The PDK used here is IHP SG13G2 with a modified .lib file: the timing, capacitance and power values were changed, while the .lef, .gds and wire RC files are unchanged. All results below are for the modified .lib, and differ from what the original PDK gives.

**src/rtl/request_unit_if.sv**
```systemverilog
// Bundle of decoder, datapath and memory-side signals around the request unit.
// master = the request unit itself, slave = the surrounding core/memory model.
interface request_unit_if #(
  parameter int CNT_W = 16
);
  logic             ihit;
  logic             dhit;
  logic             cu_dREN;
  logic             cu_dWEN;
  logic             cu_halt;
  logic [31:0]      alu_addr;
  logic [31:0]      store_data;
  logic             iREN;
  logic             dREN;
  logic             dWEN;
  logic [31:0]      dmemaddr;
  logic [31:0]      dmemstore;
  logic             pcEN;
  logic             halt;
  logic [CNT_W-1:0] stall_cnt;
  logic [CNT_W-1:0] retire_cnt;

  modport master (
    input  ihit, dhit, cu_dREN, cu_dWEN, cu_halt, alu_addr, store_data,
    output iREN, dREN, dWEN, dmemaddr, dmemstore, pcEN, halt,
           stall_cnt, retire_cnt
  );

  modport slave (
    output ihit, dhit, cu_dREN, cu_dWEN, cu_halt, alu_addr, store_data,
    input  iREN, dREN, dWEN, dmemaddr, dmemstore, pcEN, halt,
           stall_cnt, retire_cnt
  );
endinterface

```
**src/rtl/request_unit.sv**
```systemverilog
// Sequences instruction fetch against a single outstanding data access and
// keeps retire/stall statistics; halting freezes the unit until reset.
module request_unit #(
  parameter int CNT_W = 16
) (
  input  logic           CLK,
  input  logic           nRST,
  request_unit_if.master bus
);

  typedef enum logic [1:0] {
    IDLE   = 2'd0,
    DATA   = 2'd1,
    HALTED = 2'd2
  } state_t;

  localparam logic [CNT_W-1:0] CNT_ONE = CNT_W'(1);
  localparam logic [CNT_W-1:0] CNT_MAX = '1;

  state_t           state_q,     state_d;
  logic             dren_q,      dren_d;
  logic             dwen_q,      dwen_d;
  logic             halt_q,      halt_d;
  logic [31:0]      dmemaddr_q,  dmemaddr_d;
  logic [31:0]      dmemstore_q, dmemstore_d;
  logic [CNT_W-1:0] stall_q,     stall_d;
  logic [CNT_W-1:0] retire_q,    retire_d;
  logic             pcen;
  logic             mem_op;

  always_comb begin
    state_d     = state_q;
    dren_d      = dren_q;
    dwen_d      = dwen_q;
    halt_d      = halt_q;
    dmemaddr_d  = dmemaddr_q;
    dmemstore_d = dmemstore_q;
    stall_d     = stall_q;
    retire_d    = retire_q;
    pcen        = 1'b0;
    mem_op      = bus.cu_dREN | bus.cu_dWEN;

    case (state_q)
      IDLE: begin
        if (bus.ihit) begin
          if (bus.cu_halt) begin
            // halt outranks any memory op decoded in the same instruction
            state_d = HALTED;
            halt_d  = 1'b1;
          end else if (mem_op) begin
            state_d     = DATA;
            dmemaddr_d  = bus.alu_addr;
            dmemstore_d = bus.store_data;
            dwen_d      = bus.cu_dWEN;
            dren_d      = bus.cu_dREN & ~bus.cu_dWEN;
          end else begin
            pcen     = 1'b1;
            retire_d = retire_q + CNT_ONE;
          end
        end
      end

      DATA: begin
        if (bus.dhit) begin
          pcen     = 1'b1;
          retire_d = retire_q + CNT_ONE;
          dren_d   = 1'b0;
          dwen_d   = 1'b0;
          state_d  = IDLE;
        end else if (stall_q != CNT_MAX) begin
          stall_d = stall_q + CNT_ONE;
        end
      end

      HALTED: begin
        state_d = HALTED;
      end

      default: begin
        state_d = IDLE;
        dren_d  = 1'b0;
        dwen_d  = 1'b0;
      end
    endcase
  end

  always_ff @(posedge CLK or negedge nRST) begin
    if (!nRST) begin
      state_q     <= IDLE;
      dren_q      <= 1'b0;
      dwen_q      <= 1'b0;
      halt_q      <= 1'b0;
      dmemaddr_q  <= '0;
      dmemstore_q <= '0;
      stall_q     <= '0;
      retire_q    <= '0;
    end else begin
      state_q     <= state_d;
      dren_q      <= dren_d;
      dwen_q      <= dwen_d;
      halt_q      <= halt_d;
      dmemaddr_q  <= dmemaddr_d;
      dmemstore_q <= dmemstore_d;
      stall_q     <= stall_d;
      retire_q    <= retire_d;
    end
  end

  // pcEN is qualified by nRST so it drops the instant reset asserts
  assign bus.pcEN       = pcen & nRST;
  assign bus.iREN       = (state_q == IDLE);
  assign bus.dREN       = dren_q;
  assign bus.dWEN       = dwen_q;
  assign bus.halt       = halt_q;
  assign bus.dmemaddr   = dmemaddr_q;
  assign bus.dmemstore  = dmemstore_q;
  assign bus.stall_cnt  = stall_q;
  assign bus.retire_cnt = retire_q;

  a_pcen_has_hit: assert property (@(posedge CLK) disable iff (!nRST)
    bus.pcEN |-> (bus.ihit || bus.dhit));

  a_halt_absorbing: assert property (@(posedge CLK) disable iff (!nRST)
    (state_q == HALTED) |=> (state_q == HALTED));

  a_one_request: assert property (@(posedge CLK) disable iff (!nRST)
    !(dren_q && dwen_q));

endmodule

```
**src/flat_wrapper.sv**
```systemverilog
// flat-port wrapper written by rule: the top's interface ports become plain ports
module request_unit_flat 
#(
  parameter int CNT_W = 16
)
  (CLK, nRST, bus_ihit, bus_dhit, bus_cu_dREN, bus_cu_dWEN, bus_cu_halt, bus_alu_addr, bus_store_data, bus_iREN, bus_dREN, bus_dWEN, bus_dmemaddr, bus_dmemstore, bus_pcEN, bus_halt, bus_stall_cnt, bus_retire_cnt);
  request_unit_if #(.CNT_W(CNT_W)) bus_i ();
  input  logic CLK;
  input  logic nRST;
  input wire logic [$bits(bus_i.ihit)-1:0] bus_ihit;
  input wire logic [$bits(bus_i.dhit)-1:0] bus_dhit;
  input wire logic [$bits(bus_i.cu_dREN)-1:0] bus_cu_dREN;
  input wire logic [$bits(bus_i.cu_dWEN)-1:0] bus_cu_dWEN;
  input wire logic [$bits(bus_i.cu_halt)-1:0] bus_cu_halt;
  input wire logic [$bits(bus_i.alu_addr)-1:0] bus_alu_addr;
  input wire logic [$bits(bus_i.store_data)-1:0] bus_store_data;
  output wire logic [$bits(bus_i.iREN)-1:0] bus_iREN;
  output wire logic [$bits(bus_i.dREN)-1:0] bus_dREN;
  output wire logic [$bits(bus_i.dWEN)-1:0] bus_dWEN;
  output wire logic [$bits(bus_i.dmemaddr)-1:0] bus_dmemaddr;
  output wire logic [$bits(bus_i.dmemstore)-1:0] bus_dmemstore;
  output wire logic [$bits(bus_i.pcEN)-1:0] bus_pcEN;
  output wire logic [$bits(bus_i.halt)-1:0] bus_halt;
  output wire logic [$bits(bus_i.stall_cnt)-1:0] bus_stall_cnt;
  output wire logic [$bits(bus_i.retire_cnt)-1:0] bus_retire_cnt;
  assign bus_i.ihit = bus_ihit;
  assign bus_i.dhit = bus_dhit;
  assign bus_i.cu_dREN = bus_cu_dREN;
  assign bus_i.cu_dWEN = bus_cu_dWEN;
  assign bus_i.cu_halt = bus_cu_halt;
  assign bus_i.alu_addr = bus_alu_addr;
  assign bus_i.store_data = bus_store_data;
  assign bus_iREN = bus_i.iREN;
  assign bus_dREN = bus_i.dREN;
  assign bus_dWEN = bus_i.dWEN;
  assign bus_dmemaddr = bus_i.dmemaddr;
  assign bus_dmemstore = bus_i.dmemstore;
  assign bus_pcEN = bus_i.pcEN;
  assign bus_halt = bus_i.halt;
  assign bus_stall_cnt = bus_i.stall_cnt;
  assign bus_retire_cnt = bus_i.retire_cnt;
  request_unit #(.CNT_W(CNT_W)) u_core (.CLK(CLK), .nRST(nRST), .bus(bus_i));
endmodule
```
**config.mk**
```make
export PLATFORM = ihp-sg13g2
export DESIGN_NAME = request_unit_flat
export DESIGN_NICKNAME = d
export VERILOG_FILES = /design/src/rtl/request_unit_if.sv /design/src/rtl/request_unit.sv /design/src/flat_wrapper.sv
export SDC_FILE = /design/constraint.sdc
export NUM_CORES = 1
export LEC_CHECK = 0
export ABC_AREA = 1
export BUFFER_PORTS_ARGS = -buffer_cell sg13g2_buf_4
export CAP_MARGIN = 20
export CORE_MARGIN = 17
export CORE_UTILIZATION = 50
export CTS_BUF_LIST = sg13g2_buf_4 sg13g2_buf_8 sg13g2_buf_16
export DETAILED_ROUTE_END_ITERATION = 6
export GPL_TIMING_DRIVEN = 0
export LIB_FILES = /design/modified/sg13g2_stdcell_typ_1p20V_25C.lib
export PLACE_DENSITY = 0.91
export SYNTH_ARGS = -nofsm -noshare
export SYNTH_HDL_FRONTEND = slang
export SYNTH_SLANG_ARGS = --single-unit
```
**constraint.sdc**
```tcl
create_clock -name CLK -period 2.3 [get_ports CLK]
set_input_delay 0.575 -clock CLK [delete_from_list [all_inputs] [get_ports CLK]]
set_output_delay 0.575 -clock CLK [all_outputs]
set_load 0.02 [all_outputs]
```
**ihp-sg13g2_excerpts/config.mk**
```make
# From ihp-sg13g2/config.mk (excerpt)
# A value set with ?= is a default, which the design's own settings replace.
export DONT_USE_CELLS += \
sg13g2_lgcp_1 \
sg13g2_sighold \
sg13g2_slgcp_1 \
sg13g2_dfrbp_2
export IO_PLACER_V ?= Metal2
export IO_PLACER_H ?= Metal3
export CORE_MARGIN ?= 17.5
export PLACE_DENSITY ?= 0.65
export MIN_ROUTING_LAYER    ?= Metal2
export MAX_ROUTING_LAYER    ?= Metal5
```
**ihp-sg13g2_excerpts/tech.lef**
```lef
# From ihp-sg13g2/lef/sg13g2_tech.lef (excerpt)
LAYER Metal2
  TYPE ROUTING ;
  DIRECTION VERTICAL ;
  PITCH 0.48 ;
  WIDTH 0.20 ;
END Metal2
LAYER Metal3
  TYPE ROUTING ;
  DIRECTION HORIZONTAL ;
  PITCH 0.42 ;
  WIDTH 0.20 ;
END Metal3
LAYER Metal4
  TYPE ROUTING ;
  DIRECTION VERTICAL ;
  PITCH 0.48 ;
  WIDTH 0.20 ;
END Metal4
LAYER Metal5
  TYPE ROUTING ;
  DIRECTION HORIZONTAL ;
  PITCH 0.42 ;
  WIDTH 0.20 ;
END Metal5
# From ihp-sg13g2/lef/sg13g2_stdcell.lef (excerpt)
SITE CoreSite
  CLASS CORE ;
  SIZE 0.48 BY 3.78 ;
END CoreSite
```
**ihp-sg13g2_excerpts/setRC.tcl**
```tcl
# From ihp-sg13g2/setRC.tcl (excerpt)
# Resistance in kohm and capacitance in pF, per um of wire. Final timing uses extracted values instead.
set_layer_rc -layer Metal2 -resistance 2.53519E-03 -capacitance 1.69121E-04
set_layer_rc -layer Metal3 -resistance 1.54329E-03 -capacitance 1.82832E-04
set_layer_rc -layer Metal4 -resistance 6.31424E-04 -capacitance 1.66454E-04
set_layer_rc -layer Metal5 -resistance 6.84051E-04 -capacitance 8.57431E-05
set_wire_rc -signal -resistance 2.07259E-03 -capacitance 1.73072E-04
set_wire_rc -clock -resistance 2.48603E-03 -capacitance 1.44812E-04
```
**ihp-sg13g2_excerpts/modified/cells.lib**
```liberty
/* modified .lib (not the original values) */
/* An excerpt, not the whole library; the values are the modified ones that the flow read. Cells:
   for some kinds of gate, the type with the most total area after synthesis of run 1. It also
   covers part of the worst setup path after layout of run 1. Delay tables are given for some arcs
   of that path, cut to the rows and columns near its slews and loads. The other tables are samples,
   cut to their first index points. Other cells, attributes and tables are omitted. */
/* /design/modified/sg13g2_stdcell_typ_1p20V_25C.lib (modified) */
library (sg13g2_stdcell_typ_1p20V_25C) {
  delay_model : table_lookup;
  capacitive_load_unit (1,pf);
  leakage_power_unit : "1pW";
  time_unit : "1ns";
  voltage_unit : "1V";
  nom_voltage : 1.2;
  power_lut_template (POWER_7x7ds1) {
    variable_1 : input_transition_time;
    variable_2 : total_output_net_capacitance;
  }
  lu_table_template (TIMING_DELAY_7x7ds1) {
    variable_1 : input_net_transition;
    variable_2 : total_output_net_capacitance;
  }
  power_lut_template (passive_POWER_7x1ds1) {
    variable_1 : input_transition_time;
  }
  cell (sg13g2_a21oi_1) {
    area : 9.072;
    cell_leakage_power : 74.41;
    pin (Y) {
      direction : "output";
      function : "!((A1*A2)+B1)";
      timing () {
        related_pin : "A1";
        timing_sense : negative_unate;
        timing_type : combinational;
        cell_rise (TIMING_DELAY_7x7ds1) {
          index_1 ("0.0186, 0.0966");
          index_2 ("0.001, 0.0234");
          values ( \
            "0.0713035, 0.271629", \
            "0.110425, 0.320966" \
          );
        }
      }
    }
    pin (A1) {
      direction : "input";
      capacitance : 0.00283308;
    }
    pin (A2) {
      direction : "input";
      capacitance : 0.00286652;
    }
    pin (B1) {
      direction : "input";
      capacitance : 0.00270559;
    }
  }
  cell (sg13g2_and2_1) {
    area : 9.072;
    cell_leakage_power : 89.4465;
    pin (X) {
      direction : "output";
      function : "(A*B)";
      timing () {
        related_pin : "A";
        timing_sense : positive_unate;
        timing_type : combinational;
        cell_rise (TIMING_DELAY_7x7ds1) {
          index_1 ("0.0186, 0.0966, 0.174");
          index_2 ("0.001, 0.0234, 0.039");
          values ( \
            "0.0716013, 0.145889, 0.193088", \
            "0.106366, 0.181705, 0.228822", \
            "0.12918, 0.205411, 0.252772" \
          );
        }
      }
    }
    pin (A) {
      direction : "input";
      capacitance : 0.00188149;
    }
    pin (B) {
      direction : "input";
      capacitance : 0.00187673;
    }
  }
  cell (sg13g2_buf_1) {
    area : 7.2576;
    cell_leakage_power : 97.079;
    pin (X) {
      direction : "output";
      function : "A";
    }
    pin (A) {
      direction : "input";
      capacitance : 0.00235393;
    }
  }
  cell (sg13g2_buf_4) {
    area : 14.5152;
    pin (X) {
      direction : "output";
      function : "A";
      timing () {
        related_pin : "A";
        timing_sense : positive_unate;
        timing_type : combinational;
        cell_fall (TIMING_DELAY_7x7ds1) {
          index_1 ("0.0186, 0.0966");
          index_2 ("0.001, 0.0936, 0.156");
          values ( \
            "0.0693135, 0.140577, 0.179885", \
            "0.110828, 0.183211, 0.222694" \
          );
        }
      }
    }
    pin (A) {
      direction : "input";
      capacitance : 0.00385024;
    }
  }
  cell (sg13g2_dfrbpq_1) {
    area : 48.9888;
    cell_leakage_power : 280.784;
    pin (Q) {
      direction : "output";
      function : "IQ";
      timing () {
        related_pin : "CLK";
        timing_sense : non_unate;
        timing_type : rising_edge;
        cell_rise (TIMING_DELAY_7x7ds1) {
          index_1 ("0.0186, 0.0966, 0.174");
          index_2 ("0.001, 0.0234, 0.039");
          values ( \
            "0.209458, 0.296885, 0.354928", \
            "0.259803, 0.348001, 0.4062", \
            "0.2942, 0.382235, 0.440419" \
          );
        }
      }
    }
    pin (CLK) {
      direction : "input";
      capacitance : 0.00210496;
      internal_power () {
        rise_power (passive_POWER_7x1ds1) {
          index_1 ("0.0186, 0.0966");
          values ( \
            "0.0187796, 0.0181228" \
          );
        }
      }
    }
    pin (D) {
      direction : "input";
      capacitance : 0.00107891;
    }
    pin (RESET_B) {
      direction : "input";
      capacitance : 0.00386586;
    }
    ff (IQ,IQN) {
      clear : "RESET_B'";
      clocked_on : "CLK";
      next_state : "D";
    }
  }
  cell (sg13g2_inv_1) {
    area : 5.4432;
    cell_leakage_power : 56.7029;
    pin (Y) {
      direction : "output";
      function : "!(A)";
      timing () {
        related_pin : "A";
        timing_sense : negative_unate;
        timing_type : combinational;
        cell_rise (TIMING_DELAY_7x7ds1) {
          index_1 ("0.0186, 0.0966, 0.174");
          index_2 ("0.001, 0.0234, 0.039");
          values ( \
            "0.0230325, 0.0950845, 0.143513", \
            "0.0446134, 0.142664, 0.193023", \
            "0.0553944, 0.180354, 0.236585" \
          );
        }
      }
    }
    pin (A) {
      direction : "input";
      capacitance : 0.00240866;
    }
  }
  cell (sg13g2_mux2_1) {
    area : 18.144;
    cell_leakage_power : 110.853;
    pin (X) {
      direction : "output";
      function : "(!S*A0)+(S*A1)";
      timing () {
        related_pin : "A0";
        timing_sense : positive_unate;
        timing_type : combinational;
        cell_rise (TIMING_DELAY_7x7ds1) {
          index_1 ("0.0186, 0.0966");
          index_2 ("0.001, 0.0234, 0.039");
          values ( \
            "0.0699862, 0.132546, 0.171869", \
            "0.101446, 0.1643, 0.203709" \
          );
        }
      }
      internal_power () {
        related_pin : "S";
        rise_power (POWER_7x7ds1) {
          index_1 ("0.0186, 0.0966");
          index_2 ("0.001, 0.0234, 0.039");
          values ( \
            "0.00943984, 0.00983566, 0.00986426", \
            "0.00934485, 0.0097206, 0.00978134" \
          );
        }
      }
    }
    pin (A0) {
      direction : "input";
      capacitance : 0.00216883;
    }
    pin (A1) {
      direction : "input";
      capacitance : 0.00225;
    }
    pin (S) {
      direction : "input";
      capacitance : 0.00393924;
    }
  }
  cell (sg13g2_nand3_1) {
    area : 9.072;
    cell_leakage_power : 64.5168;
    pin (Y) {
      direction : "output";
      function : "!(A*B*C)";
    }
    pin (A) {
      direction : "input";
      capacitance : 0.00195824;
    }
    pin (B) {
      direction : "input";
      capacitance : 0.00204645;
    }
    pin (C) {
      direction : "input";
      capacitance : 0.00202584;
    }
  }
  cell (sg13g2_nand4_1) {
    area : 10.8864;
    pin (Y) {
      direction : "output";
      function : "!(A*B*C*D)";
      timing () {
        related_pin : "A";
        timing_sense : negative_unate;
        timing_type : combinational;
        cell_fall (TIMING_DELAY_7x7ds1) {
          index_1 ("0.174, 0.3294");
          index_2 ("0.001, 0.0234, 0.039");
          values ( \
            "0.138316, 0.411733, 0.580017", \
            "0.174168, 0.493441, 0.670096" \
          );
        }
      }
    }
    pin (A) {
      direction : "input";
      capacitance : 0.0019523;
    }
    pin (B) {
      direction : "input";
      capacitance : 0.00204703;
    }
    pin (C) {
      direction : "input";
      capacitance : 0.00205977;
    }
    pin (D) {
      direction : "input";
      capacitance : 0.00203955;
    }
  }
  cell (sg13g2_nor2_1) {
    area : 7.2576;
    cell_leakage_power : 62.1926;
    pin (Y) {
      direction : "output";
      function : "!(A+B)";
      timing () {
        related_pin : "B";
        timing_sense : negative_unate;
        timing_type : combinational;
        cell_fall (TIMING_DELAY_7x7ds1) {
          index_1 ("0.0186, 0.0966, 0.174");
          index_2 ("0.001, 0.0234");
          values ( \
            "0.0247907, 0.0833269", \
            "0.048812, 0.135353", \
            "0.0616343, 0.174197" \
          );
        }
      }
    }
    pin (A) {
      direction : "input";
      capacitance : 0.00282783;
    }
    pin (B) {
      direction : "input";
      capacitance : 0.00271473;
    }
  }
  cell (sg13g2_o21ai_1) {
    area : 9.072;
    cell_leakage_power : 96.2464;
    pin (Y) {
      direction : "output";
      function : "!((A1+A2)*B1)";
      timing () {
        related_pin : "A1";
        timing_sense : negative_unate;
        timing_type : combinational;
        cell_rise (TIMING_DELAY_7x7ds1) {
          index_1 ("0.0186, 0.0966");
          index_2 ("0.001, 0.0234, 0.039");
          values ( \
            "0.0935781, 0.313078, 0.463378", \
            "0.133488, 0.358445, 0.509141" \
          );
        }
      }
    }
    pin (A1) {
      direction : "input";
      capacitance : 0.00269724;
    }
    pin (A2) {
      direction : "input";
      capacitance : 0.00267248;
    }
    pin (B1) {
      direction : "input";
      capacitance : 0.0025677;
    }
  }
  cell (sg13g2_xnor2_1) {
    area : 14.5152;
    cell_leakage_power : 140.232;
    pin (Y) {
      direction : "output";
      function : "!(A^B)";
      timing () {
        related_pin : "A";
        timing_sense : non_unate;
        timing_type : combinational;
        cell_rise (TIMING_DELAY_7x7ds1) {
          index_1 ("0.0186, 0.0966");
          index_2 ("0.001, 0.0234, 0.039");
          values ( \
            "0.0522203, 0.178958, 0.265293", \
            "0.0786603, 0.20984, 0.296524" \
          );
        }
      }
      internal_power () {
        related_pin : "B";
        rise_power (POWER_7x7ds1) {
          index_1 ("0.0186, 0.0966, 0.174");
          index_2 ("0.001, 0.0234");
          values ( \
            "0.0139207, 0.0138628", \
            "0.0133306, 0.0136065", \
            "0.0133403, 0.0136309" \
          );
        }
      }
    }
    pin (A) {
      direction : "input";
      capacitance : 0.00427256;
    }
    pin (B) {
      direction : "input";
      capacitance : 0.00386712;
    }
  }
}
```
# results with the modified .lib
* Use of the excerpt's cells after synthesis of run 1
** Instances and area
- dfrbpq_1 :: number 101, area of all instances 4947.9 um^2
- mux2_1 :: number 64, area of all instances 1161.2 um^2
- xnor2_1 :: number 19, area of all instances 275.8 um^2
- nor2_1 :: number 24, area of all instances 174.2 um^2
- inv_1 :: number 28, area of all instances 152.4 um^2
- nand3_1 :: number 11, area of all instances 99.8 um^2
- buf_1 :: number 9, area of all instances 65.3 um^2
- a21oi_1 :: number 5, area of all instances 45.4 um^2
- o21ai_1 :: number 4, area of all instances 36.3 um^2
- nand4_1 :: number 3, area of all instances 32.7 um^2
- and2_1 :: number 2, area of all instances 18.1 um^2
- buf_4 :: number 1, area of all instances 14.5 um^2
- types not in the excerpt (12) :: number 67, area of all instances 704.0 um^2
- all cells :: number 338, area of all instances 7727.5 um^2

* Cell delays on the worst setup path of the routed design of run 1
Loads are pin plus wire capacitance. Wire resistance can move a delay away from a plain table lookup.
** Start of the path
- Path type :: register to register
- Clock arrival at the launching flip-flop :: 0.5188 ns
** Arcs
- dfrbpq_1 :: timing arc CLK->Q, edge in and out rise->rise, wire delay to the input 0.0000 ns, slew at the input 0.0411 ns, load capacitance 0.0220 pF, arc delay 0.3060 ns, output arrival 0.8249 ns
- nand2_2 :: timing arc B->Y, edge in and out rise->fall, wire delay to the input 0.0002 ns, slew at the input 0.1291 ns, load capacitance 0.0158 pF, arc delay 0.1384 ns, output arrival 0.9635 ns
- nor4_2 :: timing arc C->Y, edge in and out fall->rise, wire delay to the input 0.0002 ns, slew at the input 0.0915 ns, load capacitance 0.0126 pF, arc delay 0.2075 ns, output arrival 1.1712 ns
- nand4_1 :: timing arc A->Y, edge in and out rise->fall, wire delay to the input 0.0002 ns, slew at the input 0.1862 ns, load capacitance 0.0104 pF, arc delay 0.2578 ns, output arrival 1.4292 ns
- nor3_2 :: timing arc B->Y, edge in and out fall->rise, wire delay to the input 0.0001 ns, slew at the input 0.2229 ns, load capacitance 0.0106 pF, arc delay 0.1784 ns, output arrival 1.6077 ns
- nand4_1 :: timing arc B->Y, edge in and out rise->fall, wire delay to the input 0.0001 ns, slew at the input 0.1351 ns, load capacitance 0.0079 pF, arc delay 0.2240 ns, output arrival 1.8317 ns
- nor3_2 :: timing arc B->Y, edge in and out fall->rise, wire delay to the input 0.0001 ns, slew at the input 0.1745 ns, load capacitance 0.0166 pF, arc delay 0.2022 ns, output arrival 2.0340 ns
- nor2b_2 :: timing arc A->Y, edge in and out rise->fall, wire delay to the input 0.0002 ns, slew at the input 0.1653 ns, load capacitance 0.0173 pF, arc delay 0.0967 ns, output arrival 2.1309 ns
- buf_4 :: timing arc A->X, edge in and out fall->fall, wire delay to the input 0.0000 ns, slew at the input 0.0677 ns, load capacitance 0.0158 pF, arc delay 0.1069 ns, output arrival 2.2379 ns
- buf_2 :: timing arc A->X, edge in and out fall->fall, wire delay to the input 0.0000 ns, slew at the input 0.0312 ns, load capacitance 0.0563 pF, arc delay 0.1540 ns, output arrival 2.3918 ns
- nor2b_2 :: timing arc A->Y, edge in and out fall->rise, wire delay to the input 0.0002 ns, slew at the input 0.1053 ns, load capacitance 0.0049 pF, arc delay 0.0739 ns, output arrival 2.4659 ns
- nor2_1 :: timing arc B->Y, edge in and out rise->fall, wire delay to the input 0.0000 ns, slew at the input 0.0602 ns, load capacitance 0.0044 pF, arc delay 0.0489 ns, output arrival 2.5148 ns
** End of the path
- Arrival time :: 2.5149 ns
- Data required time :: 2.6614 ns
- Setup slack :: 0.1465 ns

# results with the modified .lib
==> key figures, run 1 <==
STA
  – Final worst setup slack: around 150 ps
  – Pins over their fanout limit: 1
  – Setup-failing EPs final: 0
  – Final clock skew: 5.54 ps
  – Slew Limit Fails: 0
  – Final period util: 0.936
  – Final count of hold timing violations: 0
  – Slew Limit Headroom: 0.850
  – Final worst path period need: ~2200 ps
  – Setup TNS: 0 ps
  – Fmax: between 0.4 and 0.5 GHz
  – Pin slew with the least headroom to its limit: 375 ps

Global route
  – GR Overflow Total: 0
  – Total track usage: 0.0948
  – Initial antenna violation count: 0
  – Largest net degree at the start of global routing: 17
  – First-pass GRT wire length: around 26000 µm
  – Vias in the first global route: 3448

Power and ir drop
  – P_leak: 239 nW
  – Max IR drop VDD: 15.4 mV
  – Final Power: roughly 11 mW
  – Pwr dens: about 1000 nW/µm²

Finish
  – Finished Core Util: 0.752
  – Final nets: roughly 630
  – Layout overhead on the synthesized area: 45.7%
  – Finished Cell Area: ~11000 µm²
  – Fraction of layout cells with a size suffix above 1: 0.370
  – Leading cell types in the layout, fill and taps excluded: buf_4 (173), dfrbpq_1 (100), mux2_1 (64)
  – Number of diodes: 0
  – Most common cell after layout, fill and taps aside: buf_4

Die
  – # rows: 32
  – Horiz. Die Dim: roughly 160 µm
  – Tap cells: 0
  – Area of the core: between 10000 and 15000 µm²
  – Io pins: about 170
  – Chip height: approximately 160 µm
  – Die area: roughly 25000 µm²
  – Initial Util: 0.516

Setup path
  – Delay-heaviest family, CP: simple AND/OR/NAND/NOR gates
  – Crit path cell chain: nand2_2 > nor4_2 > nand4_1 > nor3_2 > nand4_1 > nor3_2 > nor2b_2 > buf_4 > buf_2 > nor2b_2 > nor2_1
  – Critical path endpoint category: flop
  – WP data required: ~2700 ps
  – Slowest CP cell: dfrbpq_1
  – Crit Path Max Fanout: 8
  – Max incr delay on CP: between 300 and 400 ps
  – Buf/Inv on CP: 2
  – Critical path class: flop to flop
  – Crit path arrival time: around 2500 ps
  – Startpoint type of the worst setup path: flop

Synth
  – Cell variety after synth: 24
  – Seq/Total Area, Yosys: 0.640
  – Post-synth top area cell: dfrbpq_1
  – YS warnings: 1
  – Top cells by area, synth: dfrbpq_1 (64%), mux2_1 (15%), xnor2_1 (3.6%), nor2_1 (2.3%), inv_1 (2.0%)
  – Avg Inst Size Synth: 22.9 µm²
  – Syn Std Cell Area: around 7700 µm²
  – Area share of the largest cell type after synthesis: 0.640
  – Syn Nets: 409
  – Post-synthesis register bit count: 101
  – Synth Instances: 338

Drt
  – Vias per cell: between 5 and 6
  – Final ANT Viol Nets: 0
  – DRC Markers: 0
  – Total number of vias: around 3200
  – Pre-antenna DRT Iters: 4
  – WL/cell: around 31 µm
  – Total detailed-routing wirelength: roughly 18000 µm
  – Iter 0 DRT Violations: roughly 140

CTS
  – CTS buffer count: 17
  – Clock root buffer: buf_4
  – CTS tree: done
  – Clock Latency Late Sink: roughly 520 ps
  – Clock slew at reported path FFs: about 40 ps
  – Sinks on Clock Net: ~100
  – H-tree depth: 4
  – Clk buf depth: 2

Placement
  – Pre-CTS setup slack: -27.2 ps
  – RePlAce Congestion: roughly 0.56
  – Placement Cell Area: 10400 µm²
  – HPWL Detailed: around 14000 µm
  – Port bufs: 171

Run status
  – Status: finished, violations left
  – Violated checks: max-fanout violations

Flow run
  – Max-cap violations: 0

Hold path
  – Worst hold path type: input pin to flop
## metrics by stage
stage / instances / hold WS (ps)
6_report: 571 / 246
5_1_grt: 571 / 207
4_1_cts: 565 / 223
3_5_place_dp: 536 / 342
3_3_place_gp: 509 / 340
2_1_floorplan: 338 / 401
## cell usage after synthesis
cell type and instances:
nand2_1 13, nor2b_1 11, nor2_1 24, a21oi_1 5
buf_4 1, o21ai_1 4, nand2_2 2, dfrbpq_1 101
nor2b_2 10, buf_1 9, xnor2_1 19, nor2_2 1
xor2_1 7, nand4_1 3, buf_2 1, nor4_2 1
nand2b_1 1, and2_1 2, nor3_2 3, nand3_1 11
a21oi_2 1, inv_1 28, nor3_1 16, mux2_1 64
## logic make-up after synthesis
family | Yosys count | share of synthesized area
AO/OA/AOI/OAI | 10 | 0.0124
buffers and inverters | 39 | 0.0312
flip-flops | 101 | 0.640
XOR/XNOR | 26 | 0.0488
AND/OR/NAND/NOR | 98 | 0.117
multiplexers | 64 | 0.150
## worst paths after layout
| kind | cells past startpoint | to | slack [ps] | startpoint |
|---|---|---|---|---|
| worst max-delay path | 11 | u_core.bus.stall_cnt[5]$_DFFE_PN0P_ | 150 | u_core.bus.stall_cnt[1]$_DFFE_PN0P_ |
| worst min-delay path | 2 | u_core.bus.dmemaddr[3]$_DFFE_PN0P_ | 250 | bus_alu_addr[3] |
| worst max register to register | 11 | u_core.bus.stall_cnt[5]$_DFFE_PN0P_ | 150 | u_core.bus.stall_cnt[1]$_DFFE_PN0P_ |
| worst min register to register | 1 | u_core.bus.retire_cnt[15]$_DFFE_PN0P_ | 360 | u_core.bus.retire_cnt[15]$_DFFE_PN0P_ |
| max in group asynchronous | 5 | u_core.bus.dWEN$_DFFE_PN0P_ | 1120 | nRST |
| min in group asynchronous | 2 | u_core.state_q[1]$_DFFE_PN0P_ | 470 | nRST |
## state kept, by name (all words and copies together), names as in the netlist
| signal | count |
|---|---|
| u_core.bus.dmemaddr | 32 |
| u_core.bus.dmemstore | 32 |
| u_core.bus.retire_cnt | 16 |
| u_core.bus.stall_cnt | 16 |
| u_core.state_q | 2 |
| u_core.bus.dREN | 1 |
| u_core.bus.dWEN | 1 |
| u_core.bus.halt | 1 |
## area by class of cell
class / instances / area [µm²]
plain buffers: 11 / 88.9
clock buffers: 17 / 740
clock inverters: 11 / 59.9
fillers: 536 / 3720
inverters: 28 / 152
multi-input cells: 198 / 2540
flip-flops and latches: 101 / 4950
repair buffers: 205 / 2730
## routing by layer
| layer | share of wire | up-vias | routed length, µm | global-route usage |
|---|---|---|---|---|
| Metal3 | 0.45 | 67 | 8020 | 0.146 |
| Metal4 | 0.025 | 0 | 449 | 0.000367 |
| Metal5 | 0 | - | 0 | 0 |
| Metal1 | - | 1663 | - | - |
| Metal2 | 0.52 | 1495 | 9280 | 0.243 |
## worst register-to-register path, stage delays in order, from the launching register on
cell      delay [ps]
dfrbpq_1         310
nand2_2          140
nor4_2           210
nand4_1          260
nor3_2           180
nand4_1          220
nor3_2           200
nor2b_2          100
buf_4            110
buf_2            150
nor2b_2           70
nor2_1            50
## power breakdown
part | internal, mW | switching (mW)
sequential | 5.71 | 0.307
combinational | 1.95 | 0.980
clock | 2.03 | 0.480
## timing repair
action | in CTS | in global routing
pin swaps | 1 | 6
setup buffers | 1 | 6
setup endpoints to repair | 8 | 10
gates resized for setup | 0 | 3
hold buffers | 0 | 0
(Power assumes the default switching activity.)
==> run 2: changes to the inputs <==
--- a/config.mk
+++ b/config.mk
@@ -6,15 +6,17 @@
 export NUM_CORES = 1
 export LEC_CHECK = 0
 export ABC_AREA = 1
-export BUFFER_PORTS_ARGS = -buffer_cell sg13g2_buf_4
+export BUFFER_PORTS_ARGS = -buffer_cell sg13g2_buf_2
 export CAP_MARGIN = 20
+export CELL_PAD_IN_SITES_DETAIL_PLACEMENT = 1
+export CELL_PAD_IN_SITES_GLOBAL_PLACEMENT = 1
 export CORE_MARGIN = 17
-export CORE_UTILIZATION = 50
+export CORE_UTILIZATION = 40
 export CTS_BUF_LIST = sg13g2_buf_4 sg13g2_buf_8 sg13g2_buf_16
 export DETAILED_ROUTE_END_ITERATION = 6
 export GPL_TIMING_DRIVEN = 0
 export LIB_FILES = /design/modified/sg13g2_stdcell_typ_1p20V_25C.lib
-export PLACE_DENSITY = 0.91
+export PLACE_DENSITY = 0.9
 export SYNTH_ARGS = -nofsm -noshare
 export SYNTH_HDL_FRONTEND = slang
 export SYNTH_SLANG_ARGS = --single-unit
# results with the modified .lib
==> run 2 against run 1 <==
Compared with the run above:
- largest cell class unchanged
- non-clock buffer count increased by 13
- clock-buffer cell count unchanged
- utilization decreased by 20 points
- clock power about the same
- critical endpoint is now bus_pcEN
- critical path type is now flop to output port
- the run still ends with max-fanout violations unresolved
- final cell count increased by 2.3%
- worst setup slack improved by 17 ps
- wire length increased by 5.7%
- combinational power decreased by 19%
- first-iteration DRC count decreased by 8.4%
==> key figures, run 2 (synthesis results as in run 1) <==
Die
  – Chip height: 173 µm (was 158 µm)
  – Horiz. Die Dim: 173 µm (was 158 µm)
  – Io pins: 172 (unchanged)
  – Die area: 29900 µm² (was 25100 µm²)
  – Initial Util: 0.411 (was 0.516)
  – # rows: 36 (was 32)
  – Area of the core: 18800 µm² (was 15000 µm²)
  – Tap cells: 0 (unchanged)

Setup path
  – Max incr delay on CP: 260 ps (was 310 ps)
  – Worst-case reg-to-reg path depth: 13 (was 11)
  – Critical path endpoint category: output port (was flop)
  – Crit Path Max Fanout: 4 (was 8)
  – Buf/Inv on CP: 3 (was 2)
  – Crit path cell chain: inv_1 > nand2_1 > nor2_2 > a21oi_2 > nand2_2 > buf_2 > nor2b_1 > buf_2 (was nand2_2 > nor4_2 > nand4_1 > nor3_2 > nand4_1 > nor3_2 > nor2b_2 > buf_4 > buf_2 > nor2b_2 > nor2_1)
  – Crit path arrival time: 1560 ps (was 2510 ps)
  – Startpoint type of the worst setup path: flop (unchanged)
  – Levels on crit path: 8 (was 11)
  – WP data required: 1730 ps (was 2660 ps)
  – Delay-heaviest family, CP: simple AND/OR/NAND/NOR gates (unchanged)
  – Critical Path Most Common Cell: buf_2
  – Critical path class: flop to output port (was flop to flop)
  – Slowest CP cell: dfrbpq_1 (unchanged)

Global route
  – First-pass GRT wire length: 27900 µm (was 26000 µm)
  – Initial antenna violation count: 0 (unchanged)
  – GR Overflow Total: 0 (unchanged)
  – Largest net degree at the start of global routing: 17 (unchanged)
  – Total track usage: 0.0835 (was 0.0948)
  – Vias in the first global route: 3531 (was 3448)

STA
  – Final count of hold timing violations: 0 (unchanged)
  – Setup TNS: 0 ps (unchanged)
  – Slew Limit Fails: 0 (unchanged)
  – Final period util: 0.929 (was 0.936)
  – Fmax: 0.468 GHz (was 0.464 GHz)
  – Setup-failing EPs final: 0 (unchanged)
  – Final worst path period need: 2140 ps (was 2150 ps)
  – Pin slew with the least headroom to its limit: 377 ps (was 375 ps)
  – Pins over their fanout limit: 1 (unchanged)
  – Final clock skew: 4.34 ps (was 5.54 ps)
  – Slew Limit Headroom: 0.850 (about the same)

Placement
  – HPWL Detailed: 15100 µm (was 13700 µm)
  – RePlAce Congestion: 0.564 (was 0.560)
  – Placement Cell Area: 9480 µm² (was 10400 µm²)
  – Port bufs: 171 (unchanged)

Power and ir drop
  – Pwr dens: 1040 nW/µm² (was 1020 nW/µm²)
  – Max IR drop VDD: 7.63 mV (was 15.4 mV)
  – Net Sw Power: 1.75 mW (was 1.77 mW)
  – P_leak: 353 nW (was 239 nW)
  – Internal: 9.11 mW (was 9.68 mW)
  – Switch share: 0.161 (was 0.154)
  – Sequential share of power: 0.551 (was 0.525)
  – Final Power: 10.9 mW (was 11.4 mW)
  – Combinational share of power: 0.218 (was 0.256)
  – Clock network fraction of total power: 0.231 (was 0.219)

CTS
  – Clock Latency Late Sink: 530 ps (was 520 ps)
  – Clock root buffer: buf_4 (unchanged)
  – Clk buf depth: 2 (unchanged)
  – Post-CTS Hold Fix Bufs: 0 (unchanged)
  – CTS tree: done (unchanged)
  – Sinks on Clock Net: 101 (unchanged)
  – Clock slew at reported path FFs: 40 ps (about the same)
  – H-tree depth: 4 (unchanged)
  – CTS buffer count: 17 (unchanged)

Finish
  – Number of diodes: 0 (unchanged)
  – Finished Cell Area: 10500 µm² (was 11300 µm²)
  – Area taken by multi-input logic gates: 2550 µm² (was 2540 µm²)
  – Fill count: 1169 (was 536)
  – Sequential Area: 4950 µm² (about the same)
  – Fraction of layout cells with a size suffix above 1: 0.373 (was 0.370)
  – Layout overhead on the synthesized area: 35.3% (was 45.7%)
  – Most common cell after layout, fill and taps aside: buf_2 (was buf_4)
  – Leading cell types in the layout, fill and taps excluded: buf_2 (176), dfrbpq_1 (98), mux2_1 (64) (was buf_4 (173), dfrbpq_1 (100), mux2_1 (64))
  – Finished Core Util: 0.556 (was 0.752)
  – Final nets: 646 (was 633)

Drt
  – DRC Markers: 0 (unchanged)
  – WL/cell: 32.1 µm (was 31.1 µm)
  – Metal4 wire len: 198 µm (was 449 µm)
  – Total detailed-routing wirelength: 18800 µm (was 17800 µm)
  – WL Metal3: 7600 µm (was 8020 µm)
  – Vias per cell: 5.66 (was 5.65)
  – Post-route Metal2 wirelength: 11000 µm (was 9280 µm)
  – Total number of vias: 3308 (was 3225)
  – Final ANT Viol Nets: 0 (unchanged)
  – Pre-antenna DRT Iters: 4 (unchanged)
  – Iter 0 DRT Violations: 131 (was 143)

Flow run
  – Max-cap violations: 0 (unchanged)

Hold path
  – Hold depth: 2 (unchanged)
  – Worst hold path type: input pin to flop (unchanged)

Run status
  – Status: finished, violations left (unchanged)
  – Violated checks: max-fanout violations (unchanged)
==> run 2: cell count changes in the layout (fill, tap and decap cells not counted) <==
| cell | delta |
|---|---|
| dfrbpq_2 | +2 |
| buf_8 | +1 |
| nand2_1 | -1 |
| nor2_1 | -1 |
| dfrbpq_1 | -2 |
| nand2_2 | +1 |
| buf_2 | +173 |
| buf_1 | +10 |
| buf_4 | -171 |
| nor2_2 | +1 |
==> run 2: worst reg2reg max path, stage delays in order (launching register included) <==
cell	delay, ps
dfrbpq_2	280
nand2_2	120
nor4_2	200
nand4_1	180
buf_2	150
nor3_2	160
nand4_1	230
nor3_2	150
buf_2	130
nor2b_2	60
buf_4	100
buf_8	100
nor2b_2	50
nor2_1	40
==> run 2: layer usage <==
metal	GRT usage	share of wire	up-vias
Metal1	-	-	1688
Metal2	0.223	0.58	1585
Metal3	0.122	0.40	35
Metal4	0.00105	0.011	0
Metal5	0	0	-
==> run 2: per-stage QoR <==
stage | instances | setup WS (ps) | hold WS [ps]
final | 584 | 163 | 242
after global routing | 584 | -4.57 | 190
after floorplan | 338 | 312 | 401
after CTS | 567 | 27.4 | 214
after detailed placement | 537 | -134 | 341
after global placement | 509 | -213 | 337
==> run 2: power by group through the flow <==
stage	clock, mW	combinational [mW]	sequential [mW]
floorplan	0	0.735	6.38
global placement	0	2.23	5.99
detailed placement	0	2.31	6.03
CTS	2.55	2.34	5.99
global route	2.63	2.49	6.05
finish	2.51	2.37	5.98
==> run 2: final timing paths <==
check	from	end	slack (ps)
setup / recovery	u_core.state_q[1]$_DFFE_PN0P_	bus_pcEN	160
hold / removal	bus_alu_addr[15]	u_core.bus.dmemaddr[15]$_DFFE_PN0P_	240
setup reg to reg	u_core.bus.stall_cnt[0]$_DFFE_PN0P_	u_core.bus.stall_cnt[12]$_DFFE_PN0P_	180
hold reg to reg	u_core.bus.retire_cnt[15]$_DFFE_PN0P_	u_core.bus.retire_cnt[15]$_DFFE_PN0P_	350
max in group asynchronous	nRST	u_core.bus.dmemstore[27]$_DFFE_PN0P_	1070
min in group asynchronous	nRST	u_core.bus.dmemstore[16]$_DFFE_PN0P_	470
==> run 2: final cells by class <==
cell class | instances | share of cell area
sequential | 101 | 0.474
multi-input combinational | 198 | 0.243
timing repair buffer | 218 | 0.183
clock buffer | 17 | 0.0708
inverter | 28 | 0.0146
buffer | 11 | 0.00850
clock inverter | 11 | 0.00573
==> run 2: repair_timing <==
action	CTS	global route
pin swaps	1	8
setup buffers	2	17
gates resized for setup	0	10
setup endpoints to repair	8	10
